**src/rtl/tlk2711_rx_deframer.sv**
```systemverilog
`default_nettype none
// +-----------------------------------------------------------------------------+
// | tlk2711_rx_deframer : TLK2711 receive link sync, frame strip, payload beats |
// | rev 1.0                                                                     |
// +-----------------------------------------------------------------------------+
module tlk2711_rx_deframer #(
    parameter int          MAX_LEN   = 4096,
    parameter int          LOCK_CNT  = 4,
    parameter int          LOSS_CNT  = 8,
    parameter logic [15:0] IDLE_WORD = 16'hC5BC,
    parameter logic [15:0] SOF_WORD  = 16'hFBFB,
    parameter logic [15:0] EOF_WORD  = 16'hFDFD
) (
    input  logic        clk,
    input  logic        arst_n,
    input  logic        i_enable,
    input  logic        i_cnt_clr,
    input  logic        i_2711_rkmsb,
    input  logic        i_2711_rklsb,
    input  logic [15:0] i_2711_rxd,
    output logic        m_tvalid,
    output logic [15:0] m_tdata,
    output logic        m_tlast,
    output logic        m_tuser,
    output logic        o_locked,
    output logic        o_loss_irq,
    output logic        o_frame_irq,
    output logic        o_err_irq,
    output logic [2:0]  o_err_code,
    output logic [15:0] o_last_len,
    output logic [15:0] o_frame_cnt,
    output logic [15:0] o_err_cnt
);

    localparam int LKW = $clog2(LOCK_CNT + 1);
    localparam int LSW = $clog2(LOSS_CNT + 1);

    localparam logic [2:0] S_UNLOCK = 3'd0;
    localparam logic [2:0] S_HUNT   = 3'd1;
    localparam logic [2:0] S_LEN    = 3'd2;
    localparam logic [2:0] S_DATA   = 3'd3;
    localparam logic [2:0] S_CSUM   = 3'd4;
    localparam logic [2:0] S_EOF    = 3'd5;

    logic           r_rkmsb, r_rklsb;
    logic [15:0]    r_rxd;
    logic [2:0]     r_state;
    logic [LKW-1:0] r_lock_cnt;
    logic [LSW-1:0] r_loss_cnt;
    logic [15:0]    r_len, r_rem, r_csum, r_hold;
    logic           r_hold_vld, r_bad;

    logic           w_idle, w_sof, w_eof, w_data, w_cerr, w_mismatch;
    logic [2:0]     w_state_nxt, w_err_code;
    logic [LKW-1:0] w_lock_cnt_nxt;
    logic [LSW-1:0] w_loss_cnt_nxt;
    logic           w_err, w_good, w_loss, w_abort, w_accept, w_csum_word, w_len_ok;

    assign w_idle     = (r_rxd == IDLE_WORD) && !r_rkmsb && r_rklsb;
    assign w_sof      = (r_rxd == SOF_WORD) && r_rkmsb && r_rklsb;
    assign w_eof      = (r_rxd == EOF_WORD) && r_rkmsb && r_rklsb;
    assign w_data     = !r_rkmsb && !r_rklsb;
    assign w_cerr     = !(w_idle || w_sof || w_eof || w_data);
    assign w_mismatch = (r_rxd != r_csum);

    always_comb begin
        w_state_nxt    = r_state;
        w_lock_cnt_nxt = r_lock_cnt;
        w_loss_cnt_nxt = r_loss_cnt;
        w_err          = 1'b0;
        w_err_code     = 3'd0;
        w_good         = 1'b0;
        w_loss         = 1'b0;
        w_abort        = 1'b0;
        w_accept       = 1'b0;
        w_csum_word    = 1'b0;
        w_len_ok       = 1'b0;
        if (r_state == S_UNLOCK) begin
            if (!w_idle) begin
                w_lock_cnt_nxt = '0;
            end else if (r_lock_cnt == LKW'(LOCK_CNT - 1)) begin
                w_lock_cnt_nxt = '0;
                w_state_nxt    = S_HUNT;
            end else begin
                w_lock_cnt_nxt = r_lock_cnt + LKW'(1);
            end
        end else begin
            w_loss_cnt_nxt = w_cerr ? r_loss_cnt + LSW'(1) : '0;
            if (w_cerr && (r_loss_cnt == LSW'(LOSS_CNT - 1))) begin
                w_loss         = 1'b1;
                w_loss_cnt_nxt = '0;
                w_state_nxt    = S_UNLOCK;
                if (r_state != S_HUNT) begin
                    w_err      = 1'b1;
                    w_err_code = 3'd6;
                    w_abort    = 1'b1;
                end
            end else if (r_state == S_HUNT) begin
                if (w_sof) w_state_nxt = S_LEN;
            end else if (!w_idle) begin
                // Frame states: idle words are fill and fall through untouched
                case (r_state)
                    S_LEN: begin
                        if (w_data) begin
                            if ((r_rxd == 16'd0) || (r_rxd > 16'(MAX_LEN))) begin
                                w_err = 1'b1; w_err_code = 3'd3; w_state_nxt = S_HUNT;
                            end else begin
                                w_len_ok = 1'b1; w_state_nxt = S_DATA;
                            end
                        end else begin
                            w_err = 1'b1; w_err_code = w_cerr ? 3'd1 : 3'd2; w_state_nxt = S_HUNT;
                        end
                    end
                    S_DATA, S_CSUM: begin
                        if (w_data) begin
                            if (r_state == S_CSUM) begin
                                w_csum_word = 1'b1;
                                w_state_nxt = S_EOF;
                                if (w_mismatch) begin
                                    w_err = 1'b1; w_err_code = 3'd4;
                                end
                            end else begin
                                w_accept = 1'b1;
                                if (r_rem == 16'd1) w_state_nxt = S_CSUM;
                            end
                        end else begin
                            w_err = 1'b1; w_err_code = w_cerr ? 3'd1 : 3'd2;
                            w_abort = 1'b1; w_state_nxt = S_HUNT;
                        end
                    end
                    S_EOF: begin
                        if (w_eof) begin
                            w_good = !r_bad; w_state_nxt = S_HUNT;
                        end else begin
                            w_err = 1'b1; w_err_code = w_cerr ? 3'd1 : 3'd5;
                            w_state_nxt = w_sof ? S_LEN : S_HUNT;
                        end
                    end
                    default: w_state_nxt = S_HUNT;
                endcase
            end
        end
    end

    always_ff @(posedge clk or negedge arst_n) begin
        if (!arst_n) begin
            r_rkmsb <= 1'b0; r_rklsb <= 1'b0; r_rxd <= '0;
            r_state <= S_UNLOCK; r_lock_cnt <= '0; r_loss_cnt <= '0;
            r_len <= '0; r_rem <= '0; r_csum <= '0; r_hold <= '0;
            r_hold_vld <= 1'b0; r_bad <= 1'b0;
            m_tvalid <= 1'b0; m_tdata <= '0; m_tlast <= 1'b0; m_tuser <= 1'b0;
            o_locked <= 1'b0; o_loss_irq <= 1'b0; o_frame_irq <= 1'b0; o_err_irq <= 1'b0;
            o_err_code <= '0; o_last_len <= '0;
        end else begin
            r_rkmsb     <= i_2711_rkmsb;
            r_rklsb     <= i_2711_rklsb;
            r_rxd       <= i_2711_rxd;
            m_tvalid    <= 1'b0;
            m_tlast     <= 1'b0;
            m_tuser     <= 1'b0;
            o_loss_irq  <= 1'b0;
            o_frame_irq <= 1'b0;
            o_err_irq   <= 1'b0;
            if (!i_enable) begin
                r_state    <= S_UNLOCK;
                r_lock_cnt <= '0;
                r_loss_cnt <= '0;
                r_hold_vld <= 1'b0;
                o_locked   <= 1'b0;
            end else begin
                r_state     <= w_state_nxt;
                r_lock_cnt  <= w_lock_cnt_nxt;
                r_loss_cnt  <= w_loss_cnt_nxt;
                o_locked    <= (w_state_nxt != S_UNLOCK);
                o_loss_irq  <= w_loss;
                o_frame_irq <= w_good;
                o_err_irq   <= w_err;
                if (w_err)  o_err_code <= w_err_code;
                if (w_good) o_last_len <= r_len;
                if (w_len_ok) begin
                    r_len  <= r_rxd;
                    r_rem  <= r_rxd;
                    r_csum <= '0;
                    r_bad  <= 1'b0;
                end
                // Payload is held one word so the final beat can carry tlast/tuser
                if (w_accept) begin
                    r_csum     <= r_csum + r_rxd;
                    r_rem      <= r_rem - 16'd1;
                    r_hold     <= r_rxd;
                    r_hold_vld <= 1'b1;
                    if (r_hold_vld) begin
                        m_tvalid <= 1'b1;
                        m_tdata  <= r_hold;
                    end
                end
                if (w_csum_word) begin
                    r_bad      <= w_mismatch;
                    r_hold_vld <= 1'b0;
                    m_tvalid   <= 1'b1;
                    m_tdata    <= r_hold;
                    m_tlast    <= 1'b1;
                    m_tuser    <= w_mismatch;
                end
                if (w_abort && r_hold_vld) begin
                    r_hold_vld <= 1'b0;
                    m_tvalid   <= 1'b1;
                    m_tdata    <= r_hold;
                    m_tlast    <= 1'b1;
                    m_tuser    <= 1'b1;
                end
            end
        end
    end

    always_ff @(posedge clk or negedge arst_n) begin
        if (!arst_n) begin
            o_frame_cnt <= '0;
            o_err_cnt   <= '0;
        end else if (i_cnt_clr) begin
            o_frame_cnt <= '0;
            o_err_cnt   <= '0;
        end else begin
            if (i_enable && w_good && (o_frame_cnt != 16'hFFFF)) o_frame_cnt <= o_frame_cnt + 16'd1;
            if (i_enable && w_err && (o_err_cnt != 16'hFFFF))    o_err_cnt   <= o_err_cnt + 16'd1;
        end
    end

endmodule
`default_nettype wire

```
**config.mk**
```make
export PLATFORM = ihp-sg13g2
export DESIGN_NAME = tlk2711_rx_deframer
export DESIGN_NICKNAME = d
export VERILOG_FILES = /design/src/rtl/tlk2711_rx_deframer.sv
export SDC_FILE = /design/constraint.sdc
export NUM_CORES = 1
export LEC_CHECK = 0
export ABC_AREA = 1
export CAP_MARGIN = 10
export CORE_ASPECT_RATIO = 1.5
export CORE_MARGIN = 35
export CORE_UTILIZATION = 26
export CTS_CLUSTER_SIZE = 6
export DETAILED_ROUTE_END_ITERATION = 12
export DONT_BUFFER_PORTS = 1
export HOLD_SLACK_MARGIN = 0.08
export SLEW_MARGIN = 25
export SYNTH_ARGS = -nofsm -noshare
export SYNTH_HDL_FRONTEND = slang
export SYNTH_SLANG_ARGS = --single-unit
```
**constraint.sdc**
```tcl
create_clock -name clk -period 2.4 [get_ports clk]
set_input_delay 0.36 -clock clk [delete_from_list [all_inputs] [get_ports clk]]
set_output_delay 0.36 -clock clk [all_outputs]
set_load 0.01 [all_outputs]
```
# Yosys cells after proc, flatten, opt, wreduce, memory -nomap -nowiden
# Cells that the tools add are included.
# totals
reg_bits	168
output_inout_bits	74
elab_cells	205
# op_classes
muxes	118
add_sub_neg	6
reduce_logical	38
order_cmp	1
n_eq_ne	18
# ops
cell	count
two-way mux 16 bit	12
two-way mux 3 bit	27
two-way mux 1 bit	67
equality test 16 bit, second input constant	3
adder 16 x 1 -> 16 bit, second input constant	2
inequality test 16 bit, second input constant	2
case mux 3 bit (3 select lines)	2
adder 16 bit	1
equality test 16 x 1 -> 1 bit, second input constant	1
greater-than comparator 16 x 13 -> 1 bit, second input constant	1
zero test 16 bit	1
two-way mux 4 bit	4
inequality test 16 bit	1
subtractor 16 x 1 -> 16 bit, second input constant	1
logical AND 1 bit	13
AND reduction 2 bit	6
two-way mux 2 bit	5
equality test 3 x 2 -> 1 bit, second input constant	3
nonzero test 3 bit	3
nonzero test 2 bit	4
equality test 3 bit, second input constant	2
adder 4 x 1 -> 4 bit, second input constant	1
equality test 4 x 3 -> 1 bit, second input constant	1
zero test 1 bit	4
11 further kinds	14

# Logic depth before layout (Yosys ltp)
# Gate-level depths: netlist (run 1).
# logic_depth
word_depth	14
mapped_depth	28

# Least setup slack after synthesis (run 1)
# Ideal clock, no wire load.
# synth_path
kind	register to register
startpoint	register o_err_cnt[0]
endpoint	register o_err_cnt[3]
stages_incl_launch_ff	29
setup_time_ns	0.119
t_arrival_ns	1.660
slack_ns	0.622
synth_period_minus_slack_ns	1.778
path_buffers	1
cell_sequence	dfrbpq_1 > nand2_2 > nor2b_2 > nand2_2 > nor2_2 > inv_2 > nor2_2 > inv_2 > nor2b_2 > nand2_2 > nor2b_2 > inv_2 > nor2_2 > inv_2 > nor2_2 > inv_2 > nor2_2 > inv_2 > nor2_2 > inv_2 > nor2b_2 > nand2_2 > nor2_2 > nor2_2 > buf_8 > nand2_2 > inv_2 > o21ai_1 > nor2b_1
# synth_via
elab_chain_cells	3
word_cells_on_any_way	6
# synth_rtl
element	line_no	source
start, declared	32	output logic [15:0] o_err_cnt
start signal, assigned	225	if (i_enable && w_err && (o_err_cnt != 16'hFFFF)) o_err_cnt <= o_err_cnt + 16'd1;
adder 16 x 1 -> 16 bit / inequality test 16 bit (equally long branches)	225	
two-way mux 16 bit / logical AND 1 bit (equally long branches)	225	
two-way mux 16 bit / nonzero test 2 bit (equally long branches)	-	
# Several ways; a longest one is shown, not always the timed one. The select of a mux whose other input is x is not followed.
# A chain may end at the register's enable or synchronous reset.

# Final worst setup path (run 1)
# layout_path
startpoint	register o_err_cnt[0]
endpoint	register o_err_cnt[8]
# The elaborated chain is that of the path after synthesis.

==> results of run 1 <==
logic make-up (layout without fill, tap and decap cells):
kind of cell / after synthesis / count (layout) / share of synthesized area
AO/OA/AOI/OAI: 152 / 152 / 0.0956
XOR/XNOR: 9 / 9 / 0.00885
buffers and inverters: 162 / 259 / 0.0715
flip-flops: 168 / 168 / 0.558
multiplexers: 23 / 23 / 0.0283
AND/OR/NAND/NOR: 422 / 422 / 0.238
cells in the mapped netlist, drive strengths merged (4+ instances only):
master | count | area (um2)
nand2b | 13 | 118
nor4 | 14 | 174
o21ai | 94 | 853
nor2 | 116 | 882
nor2b | 22 | 214
inv | 129 | 726
nand2 | 166 | 1250
nor3 | 26 | 236
nand3b | 6 | 76.2
dfrbpq | 168 | 8230
and2 | 4 | 36.3
a22oi | 9 | 97.6
nand3 | 41 | 372
xor2 | 6 | 87.1
buf | 33 | 330
a21oi | 46 | 417
mux2 | 23 | 417
nand4 | 12 | 131
layout make-up:
class | count | share of cell area
sequential | 168 | 0.473
multi-input combinational | 606 | 0.315
clock buffer | 49 | 0.128
timing repair buffer | 73 | 0.0409
inverter | 129 | 0.0418
clock inverter | 8 | 0.00250
cells in the final DEF, fill, tap and decap left out:
cell | Yosys | final
a21oi_1 | 46 | 46
a221oi_1 | 3 | 3
a22oi_1 | 9 | 9
and2_1 | 4 | 4
and3_1 | 1 | 1
and3_2 | 1 | 1
buf_1 | 19 | 50
buf_16 | 0 | 49
buf_2 | 7 | 3
buf_4 | 4 | 2
dfrbpq_1 | 168 | 167
dfrbpq_2 | 0 | 1
dlygate4sd3_1 | 0 | 18
inv_1 | 118 | 125
inv_2 | 10 | 11
inv_4 | 1 | 1
mux2_1 | 23 | 23
nand2_1 | 153 | 153
nand2_2 | 13 | 13
nand2b_1 | 13 | 13
nand3_1 | 41 | 41
nand3b_1 | 6 | 6
nand4_1 | 12 | 12
nor2_1 | 105 | 104
nor2_2 | 11 | 12
nor2b_1 | 18 | 18
nor2b_2 | 4 | 4
nor3_1 | 26 | 26
nor4_1 | 12 | 12
nor4_2 | 2 | 2
o21ai_1 | 94 | 94
xnor2_1 | 3 | 3
xor2_1 | 6 | 6
final timing paths:
path	to
max in group asynchronous	o_err_cnt[12]
worst min register to register	r_len[13]
worst min-delay path	o_err_cnt[15]
worst max-delay path	o_err_cnt[8]
min in group asynchronous	r_rxd[6]
worst max register to register	o_err_cnt[8]
layer usage:
layer / share of wire / vias to the layer above / global-route usage
Metal1: - / 3363 / -
Metal5: 0 / - / 0
Metal3: 0.43 / 230 / 0.0661
Metal4: 0.054 / 0 / 0.00247
Metal2: 0.52 / 3050 / 0.113
worst reg2reg max path, delay by kind of cell (launching register included):
kind                   cells  stage delay, ns
AOI/OAI and AO/OA          1            0.09
buffers and inverters      9            0.47
DFF                        1            0.26
and+or+nand+nor           18            1.27
report_power, final:
group	total (mW)	switching [mW]	internal (mW)
registers	3.87	0.0430	3.82
clock network	4.06	1.09	2.96
logic	0.166	0.0962	0.0696
total	8.09	1.23	6.86
through the flow:
| step | area (um2) | hold WS (ns) | instances | total power [mW] |
|---|---|---|---|---|
| after detailed placement | 14800 | 0.269 | 953 | 4.04 |
| after CTS | 17400 | 0.110 | 1028 | 8.12 |
| after floorplan | 14800 | 0.254 | 936 | 3.99 |
| after global placement | 14800 | 0.264 | 953 | 4.03 |
| final | 17400 | 0.131 | 1033 | 8.09 |
| after global routing | 17400 | 0.117 | 1033 | 8.30 |
timing repair:
item                                    CTS  global route
hold buffers                             18             0
setup buffers                             0             5
endpoints found under the setup margin    0            29
resized for setup                         0             3
hold endpoints to repair                 18             0
==> results.tsv, run 1 <==
stage	metric	value	unit
floorplan	rows	76	
timing	fanout_violations	1	
floorplan	die_y	362	um
route	vias	6643	
setup_path	arrival	2.36	ns
flow_run	cap_viol_max_count	0	
synthesis	synth-seq-cells	168	
setup_path	worst-path-buf-inv	9	
layout	area_growth	18.0	%
setup_path	cp.depth	28	
timing	fin_ws	0.211	ns
clock_network	cts_tree	built	
placement	place_congestion	0.518	
synthesis	synth.cell_area	14800	um2
layout	multi_input_area	5480	um2
timing	rsz0062_at_grt	no	
synthesis	ys_types	31	
power	p_leak	2510	nW
clock_network	clkTransAtPathRegs	0.02	ns
setup_path	r2r_cells	28	
floorplan	die_area	95700	um2
clock_network	cts.sinks	168	
placement	pre_cts_ws	0.0880	ns
timing	fin_crit	2.19	ns
layout	drive_gt1_frac	0.0958	
route	dr_wl_metal3	13600	um
run_status	violations	max-fanout violations	
floorplan	core	55800	um2
grt	grt_pass1_wl	48100	um
grt	grt_usage	0.0443	
synthesis	syn_inst	936	
setup_path	cp-start-kind	flip-flop	
worst_hold_path	min_path_type	input port to flip-flop	
grt	grt_max_degree	169	
layout	antenna_cells	0	
setup_path	cp_top_family	simple AND/OR/NAND/NOR gates	
clock_network	cts_root_buffer	buf_16	
power	vdd_drop_max	0.00987	V
timing	fmax	457	MHz
floorplan	dieWidth	265	um
clock_network	cts_buffers	49	
synthesis	ys_seq_area_frac	0.558	
setup_path	crit_type	flip-flop to flip-flop	
power	power.density	464	nW/um2
synthesis	postSynthAreaPerCell	15.8	um2
placement	io_buffers	0	
route	ant_nets	0	
route	wirelength	31900	um
route	vias_per_cell	6.43	
worst_hold_path	hold_start	i_cnt_clr	
setup_path	r2r-start	o_err_cnt[0]	
grt	grt_antenna_before_repair	0	
setup_path	end_kind	flip-flop	
setup_path	r2r_slack	0.21	ns
timing	setup_tns	0	ns
route	drt_iter0_drc	432	
floorplan	io_pins	96	
setup_path	slowest_delay	0.26	ns
layout	regArea	8230	um2
grt	grt_pass1_vias	6541	
route	dr.pass1.iters	5	
setup_path	crit_top_cell	nor2_2	
setup_path	cp.required	2.57	ns
synthesis	synth_flop_cell	dfrbpq_1	
timing	post-route-period-util	0.912	
route	drc	0	
synthesis	ys.warnings.count	1	
timing	setup_viol	0	
clock_network	clock_path_buffers	3	
run_status	status	finished with violations	
timing	maxSlewViolCount	0	
timing	hold_viol	0	
layout	fill_cells	3625	
synthesis	synth_fp_nets	958	
grt	grt-ovfl-total	0	
layout	design.final.nets	1049	
route	wl_metal4	1710	um
placement	dp_hpwl	24200	um
setup_path	worst-path-max-fanout	7	
floorplan	n_tap_cell	0	
route	metal2_length	16600	um
timing	tightest_slew	0.269	ns
setup_path	cp-startpoint	o_err_cnt[0]	
layout	fin_util	0.312	
floorplan	initial_core_util	0.264	
clock_network	cts_htree_levels	5	
clock_network	clk-insertion-delay-late	0.29	ns
route	avgRoutedWirePerCell	30.9	um
timing	slew_headroom	0.893	
setup_path	critPathSlowestCell	dfrbpq_1	
timing	fin_skew	0.00794	ns
worst_hold_path	holdPathStages	1	
(Power assumes the default switching activity.)
==> inputs of run 2 (changes only) <==
--- a/config.mk
+++ b/config.mk
@@ -5,7 +5,6 @@
 export SDC_FILE = /design/constraint.sdc
 export NUM_CORES = 1
 export LEC_CHECK = 0
-export ABC_AREA = 1
 export CAP_MARGIN = 10
 export CORE_ASPECT_RATIO = 1.5
 export CORE_MARGIN = 35
==> run 2 against run 1 <==
The run still ends with max-fanout violations unresolved. First-iteration DRC count is 12% lower. Cell area up 2.2%. Combinational power decreased by 27%. Worst setup slack got worse by 0.019 ns. Sequential share of layout area fell by 1.0 points. Maximum frequency decreased by 0.87%. Sequential power fell by 2%. Critical path depth fell by 17. Via count decreased by 4.1%. Count of clock-buffer cells in the layout unchanged. Global-route usage shrank 0.19 points.
==> results.tsv, run 2 <==
stage	metric	value	unit
layout	antenna_cells	0	
power	p_clk_frac	0.508	
placement	dp_hpwl	23900	um
power	p_comb_frac	0.015	
synthesis	yosysMostFrequentCell	dfrbpq_1	
route	wirelength	32300	um
clock_network	clk-insertion-delay-late	0.30	ns
grt	grt_pass1_wl	47600	um
timing	setup_viol	0	
clock_network	clkTransAtPathRegs	0.02	ns
timing	setup_tns	0	ns
synthesis	ys_types	39	
clock_network	cts_root_buffer	buf_16	
clock_network	clock_path_buffers	3	
synthesis	netlist_top_cells_area	dfrbpq_1 53%, mux2_1 5.9%, o21ai_1 4.9%, nor2_1 4.1%, xor2_1 4.0%	
timing	fanout_violations	1	
power	power_frac_seq	0.477	
clock_network	cts_buffers	49	
synthesis	synth-seq-cells	168	
power	p_leak	2670	nW
timing	fin_crit	2.21	ns
clock_network	cts_htree_levels	5	
timing	fin_skew	0.00811	ns
synthesis	ys_seq_area_frac	0.532	
setup_path	end_kind	flip-flop	
synthesis	ys.warnings.count	1	
floorplan	rows	78	
timing	maxSlewViolCount	0	
grt	grt_antenna_before_repair	0	
grt	grt_usage	0.0424	
timing	slew_headroom	0.822	
synthesis	synth.cell_area	15500	um2
setup_path	arrival	2.38	ns
placement	place_area	15100	um2
floorplan	initial_core_util	0.264	
run_status	status	finished with violations	
flow_run	cap_viol_max_count	0	
layout	area_growth	15.0	%
route	drt_iter0_drc	380	
layout	layout_commonest_cell	dfrbpq_1	
route	ant_nets	0	
synthesis	synth_flop_cell	dfrbpq_1	
timing	post-route-period-util	0.920	
synthesis	synth_top_area_frac	0.532	
floorplan	die_area	99300	um2
setup_path	cp.required	2.57	ns
synthesis	postSynthAreaPerCell	17.9	um2
grt	grt_max_degree	169	
layout	design.final.nets	954	
timing	tightest_slew	0.446	ns
timing	fin_ws	0.191	ns
timing	hold_viol	0	
worst_hold_path	min_path_type	input port to flip-flop	
route	drc	0	
placement	pre_cts_ws	0.236	ns
layout	drive_gt1_frac	0.0789	
power	p_sw_frac	0.147	
power	p_sw	1.17	mW
route	vias	6369	
floorplan	die_y	369	um
power	power.density	449	nW/um2
floorplan	core	58600	um2
layout	fin_util	0.304	
layout	fin_area	17800	um2
power	vdd_drop_max	0.0214	V
setup_path	cp-start-kind	flip-flop	
synthesis	synth_commonest_cells	168 x dfrbpq_1, 88 x nor2_1, 83 x o21ai_1	
floorplan	io_pins	96	
setup_path	worst-path-max-fanout	7	
floorplan	n_tap_cell	0	
route	avgRoutedWirePerCell	34.4	um
synthesis	synth_fp_nets	888	
layout	layout_common_cells	168 x dfrbpq_1, 88 x nor2_1, 83 x o21ai_1	
synthesis	synth_top_area_cell	dfrbpq_1	
clock_network	postCtsSetupBuffers	0	
run_status	violations	max-fanout violations	
timing	fmax	453	MHz
power	p_int	6.81	mW
placement	io_buffers	0	
timing	rsz0062_at_grt	no	
grt	grt-ovfl-total	0	
route	vias_per_cell	6.79	
placement	place_congestion	0.491	
clock_network	cts.sinks	168	
synthesis	syn_inst	866	
setup_path	crit_type	flip-flop to flip-flop	
clock_network	cts_tree	built	
grt	grt_pass1_vias	6374	
route	dr.pass1.iters	5	
floorplan	dieWidth	269	um
run 2: changes by cell type in the layout (fill, tap and decap cells not counted), moves of 12 or more:
cell     previous run  this run
nand2_1           153        60
inv_1             125        46
xor2_1              6        43
mux2_1             23        50
a21o_1              0        20
and2_1              4        24
nor2_1            104        88
nand2_2            13         0
nand3_1            41        29
run 2: routing by layer:
layer	track usage	up-vias	part of all wire	wire length, um
Metal1	-	3227	-	-
Metal5	0	-	0.00022	7
Metal2	0.103	2969	0.51	16400
Metal3	0.0679	169	0.45	14500
Metal4	0.00156	4	0.040	1290
run 2: logic make-up (layout without fill, tap and decap cells):
group,after synthesis,after routing,synth area share
and+or+nand+nor,313,313,0.177
muxes,57,57,0.0677
buffers and inverters,107,179,0.0653
AOI/OAI and AO/OA,165,165,0.105
DFF,168,168,0.532
xor gates and xnor gates,56,56,0.0525
run 2: final timing paths:
path | slack, ns | startpoint | cells after the start | end
worst max-delay path | 0.19 | r_rxd[5] | 11 | o_err_cnt[3]
worst min-delay path | 0.16 | i_enable | 2 | r_lock_cnt[2]
worst max register to register | 0.19 | r_rxd[5] | 11 | o_err_cnt[3]
worst min register to register | 0.27 | r_len[15] | 1 | r_len[15]
max in group asynchronous | 2.03 | arst_n | 0 | o_err_cnt[4]
min in group asynchronous | 0.23 | arst_n | 0 | m_tdata[13]
run 2: critical path, stage by stage (launching register included):
cell and delay (ns):
dfrbpq_1 0.25, nand4_1 0.20, or4_1 0.31, o21ai_1 0.25
nor2_2 0.11, nor2_2 0.09, a21oi_1 0.12, nor3_2 0.22
buf_1 0.20, nand4_1 0.16, xor2_1 0.13, nor2_1 0.06
run 2: area by class of cell:
cell class	count	area, um2
fillers	3777	40800
flip-flops and latches	168	8230
multi-input cells	591	6230
clock buffers	49	2220
repair buffers	83	853
inverters	39	214
clock inverters	8	43.5
run 2: power by group through the flow:
stage	registers [mW]	clock network, mW	logic (mW)
floorplan	3.82	0	0.0952
global placement	3.83	0	0.0890
detailed placement	3.83	0	0.0903
CTS	3.81	4.09	0.113
global route	3.81	4.22	0.137
finish	3.81	4.06	0.122
run 2: through the flow:
step                hold slack, ns  power (mW)  cells
floorplan                    0.251        3.92    866
global placement             0.263        3.92    857
finish                       0.155        7.98    938
CTS                         0.0828        8.01    932
detailed placement           0.266        3.92    857
global route                0.0927        8.17    938
run 2: what timing repair did:
item                                   in CTS  in global routing
resized for setup                           0                  0
hold buffers                               18                  6
endpoints found under the hold margin      18                  8
==> inputs of run 3 (changes only) <==
--- a/config.mk
+++ b/config.mk
@@ -8,11 +8,12 @@
 export CAP_MARGIN = 10
 export CORE_ASPECT_RATIO = 1.5
 export CORE_MARGIN = 35
-export CORE_UTILIZATION = 26
+export CORE_UTILIZATION = 60
 export CTS_CLUSTER_SIZE = 6
 export DETAILED_ROUTE_END_ITERATION = 12
 export DONT_BUFFER_PORTS = 1
 export HOLD_SLACK_MARGIN = 0.08
+export PLACE_DENSITY = 0.79
 export SLEW_MARGIN = 25
 export SYNTH_ARGS = -nofsm -noshare
 export SYNTH_HDL_FRONTEND = slang
==> run 3 against run 2 <==
The run still ends with max-fanout violations unresolved. Via count is 3.6% higher. Largest power group is now sequential cells. Critical path depth is 2 higher. Cell area is 4.5% lower. Core utilization is 37 points higher. Critical path type unchanged.
==> results.tsv, run 3 (same netlist as run 2, synthesis figures left out) <==
stage	metric	value	unit
clock_network	clock_path_buffers	3	
setup_path	crit_type	flip-flop to flip-flop	
timing	fanout_violations	1	
floorplan	rows	51	
grt	grt_use_metal4	0.00232	
clock_network	clkTransAtPathRegs	0.03	ns
layout	fin_util	0.672	
timing	post-route-period-util	0.971	
timing	hold_viol	0	
layout	layout.cells.non_filler	933	
timing	maxSlewViolCount	0	
grt	grt-ovfl-total	0	
floorplan	dieWidth	201	um
setup_path	r2r_slack	0.07	ns
route	ant_nets	0	
route	drc	0	
route	wirelength	29900	um
placement	place_area	15000	um2
layout	area_growth	9.79	%
layout	antenna_cells	0	
layout	fin_area	17000	um2
power	power.density	401	nW/um2
grt	grt_antenna_before_repair	0	
clock_network	clk-insertion-delay-late	0.38	ns
power	p_leak	644	nW
setup_path	r2r_cells	13	
run_status	violations	max-fanout violations	
grt	globalRoutemetal2Util	0.191	
setup_path	r2r-start	r_rxd[15]	
layout	layout_common_cells	168 x dfrbpq_1, 88 x nor2_1, 83 x o21ai_1	
placement	place_congestion	0.550	
clock_network	cts_root_buffer	buf_8	
run_status	status	finished with violations	
floorplan	io_pins	96	
clock_network	cts_buffers	49	
timing	fin_crit	2.33	ns
grt	grt_pass1_vias	6164	
placement	io_buffers	0	
timing	rsz0062_at_grt	no	
layout	layout_commonest_cell	dfrbpq_1	
grt	grt_pass1_wl	44900	um
timing	tightest_slew	0.359	ns
placement	dp_hpwl	21800	um
setup_path	crit_path_end	m_tdata[12]	
route	vias_per_cell	7.07	
clock_network	cts_tree	built	
power	vdd_drop_max	0.00948	V
route	drt_iter0_drc	592	
floorplan	initial_core_util	0.612	
timing	fmax	429	MHz
placement	place_inst	848	
timing	setup_tns	0	ns
grt	grt_usage	0.0726	
setup_path	cp-startpoint	r_rxd[15]	
floorplan	die_area	53600	um2
clock_network	cts_htree_levels	5	
setup_path	arrival	2.58	ns
setup_path	end_kind	flip-flop	
floorplan	core	25300	um2
flow_run	cap_viol_max_count	0	
grt	use_metal3	0.105	
grt	grt_max_degree	169	
floorplan	die_y	267	um
layout	design.final.nets	949	
worst_hold_path	min_path_type	input port to asynchronous set/reset pin	
timing	whs	0.128	ns
timing	setup_viol	0	
setup_path	worst-path-max-fanout	8	
route	dr.pass1.iters	4	
clock_network	cts.sinks	168	
grt	grt.busiest_layer	Metal2	
setup_path	r2r-end	m_tdata[12]	
timing	slew_headroom	0.857	
setup_path	cp.required	2.65	ns
floorplan	n_tap_cell	0	
layout	drive_gt1_frac	0.0793	
route	avgRoutedWirePerCell	32.0	um
setup_path	cp-start-kind	flip-flop	
timing	fin_skew	0.0180	ns
route	vias	6599	
## run 3: cell type report
class / instances / area (um2)
timing repair buffer: 78 / 764
inverter: 39 / 214
clock buffer: 49 / 1500
multi-input combinational: 591 / 6230
sequential: 168 / 8230
clock inverter: 8 / 43.5
fill: 1109 / 8280
## run 3: stage by stage
step / total power [mW] / setup slack (ns)
floorplan: 3.92 / 0.490
detailed placement: 3.92 / 0.0784
global placement: 3.91 / 0.196
finish: 6.81 / 0.0703
global route: 6.96 / 0.00465
CTS: 6.82 / 0.0748
## run 3: critical path, cell delays in order (launching register included)
cell and delay, ns:
dfrbpq_1 0.28, nand4_1 0.19, or4_1 0.31, o21ai_1 0.20
buf_1 0.12, nor2_2 0.04, nor2_2 0.07, a21o_1 0.14
nand3_1 0.20, a21oi_2 0.11, o21ai_1 0.07, buf_2 0.15
buf_2 0.17, mux2_1 0.16
## run 3: worst min path at each step
stage,from,endpoint,slack (ns),depth (start not counted)
2_1_floorplan,r_lock_cnt[2],r_lock_cnt[2],0.25,2
6_report,arst_n,r_rem[7],0.13,0
4_1_cts,i_enable,r_state[2],0.08,1
3_3_place_gp,r_lock_cnt[2],r_lock_cnt[2],0.26,2
5_1_grt,i_cnt_clr,o_frame_cnt[14],0.11,3
3_5_place_dp,r_len[13],r_len[13],0.27,1
## run 3: timing repair
item | 4_1_cts | 5_1_grt
setup endpoints to repair | 0 | 12
gates resized for setup | 0 | 1
setup buffers | 0 | 2
hold buffers | 20 | 1
hold endpoints to repair | 52 | 1
## run 3: where the power goes
part | switching [mW] | internal (mW) | total, mW
logic | 0.0694 | 0.0523 | 0.122
registers | 0.0133 | 3.78 | 3.80
clock network | 0.903 | 1.99 | 2.89
total | 0.985 | 5.82 | 6.81
## run 3: routing by layer
layer / wire length, um / part of all wire
Metal3: 12500 / 0.42
Metal2: 15700 / 0.52
Metal4: 1730 / 0.058
Metal5: 1 / 0.000033
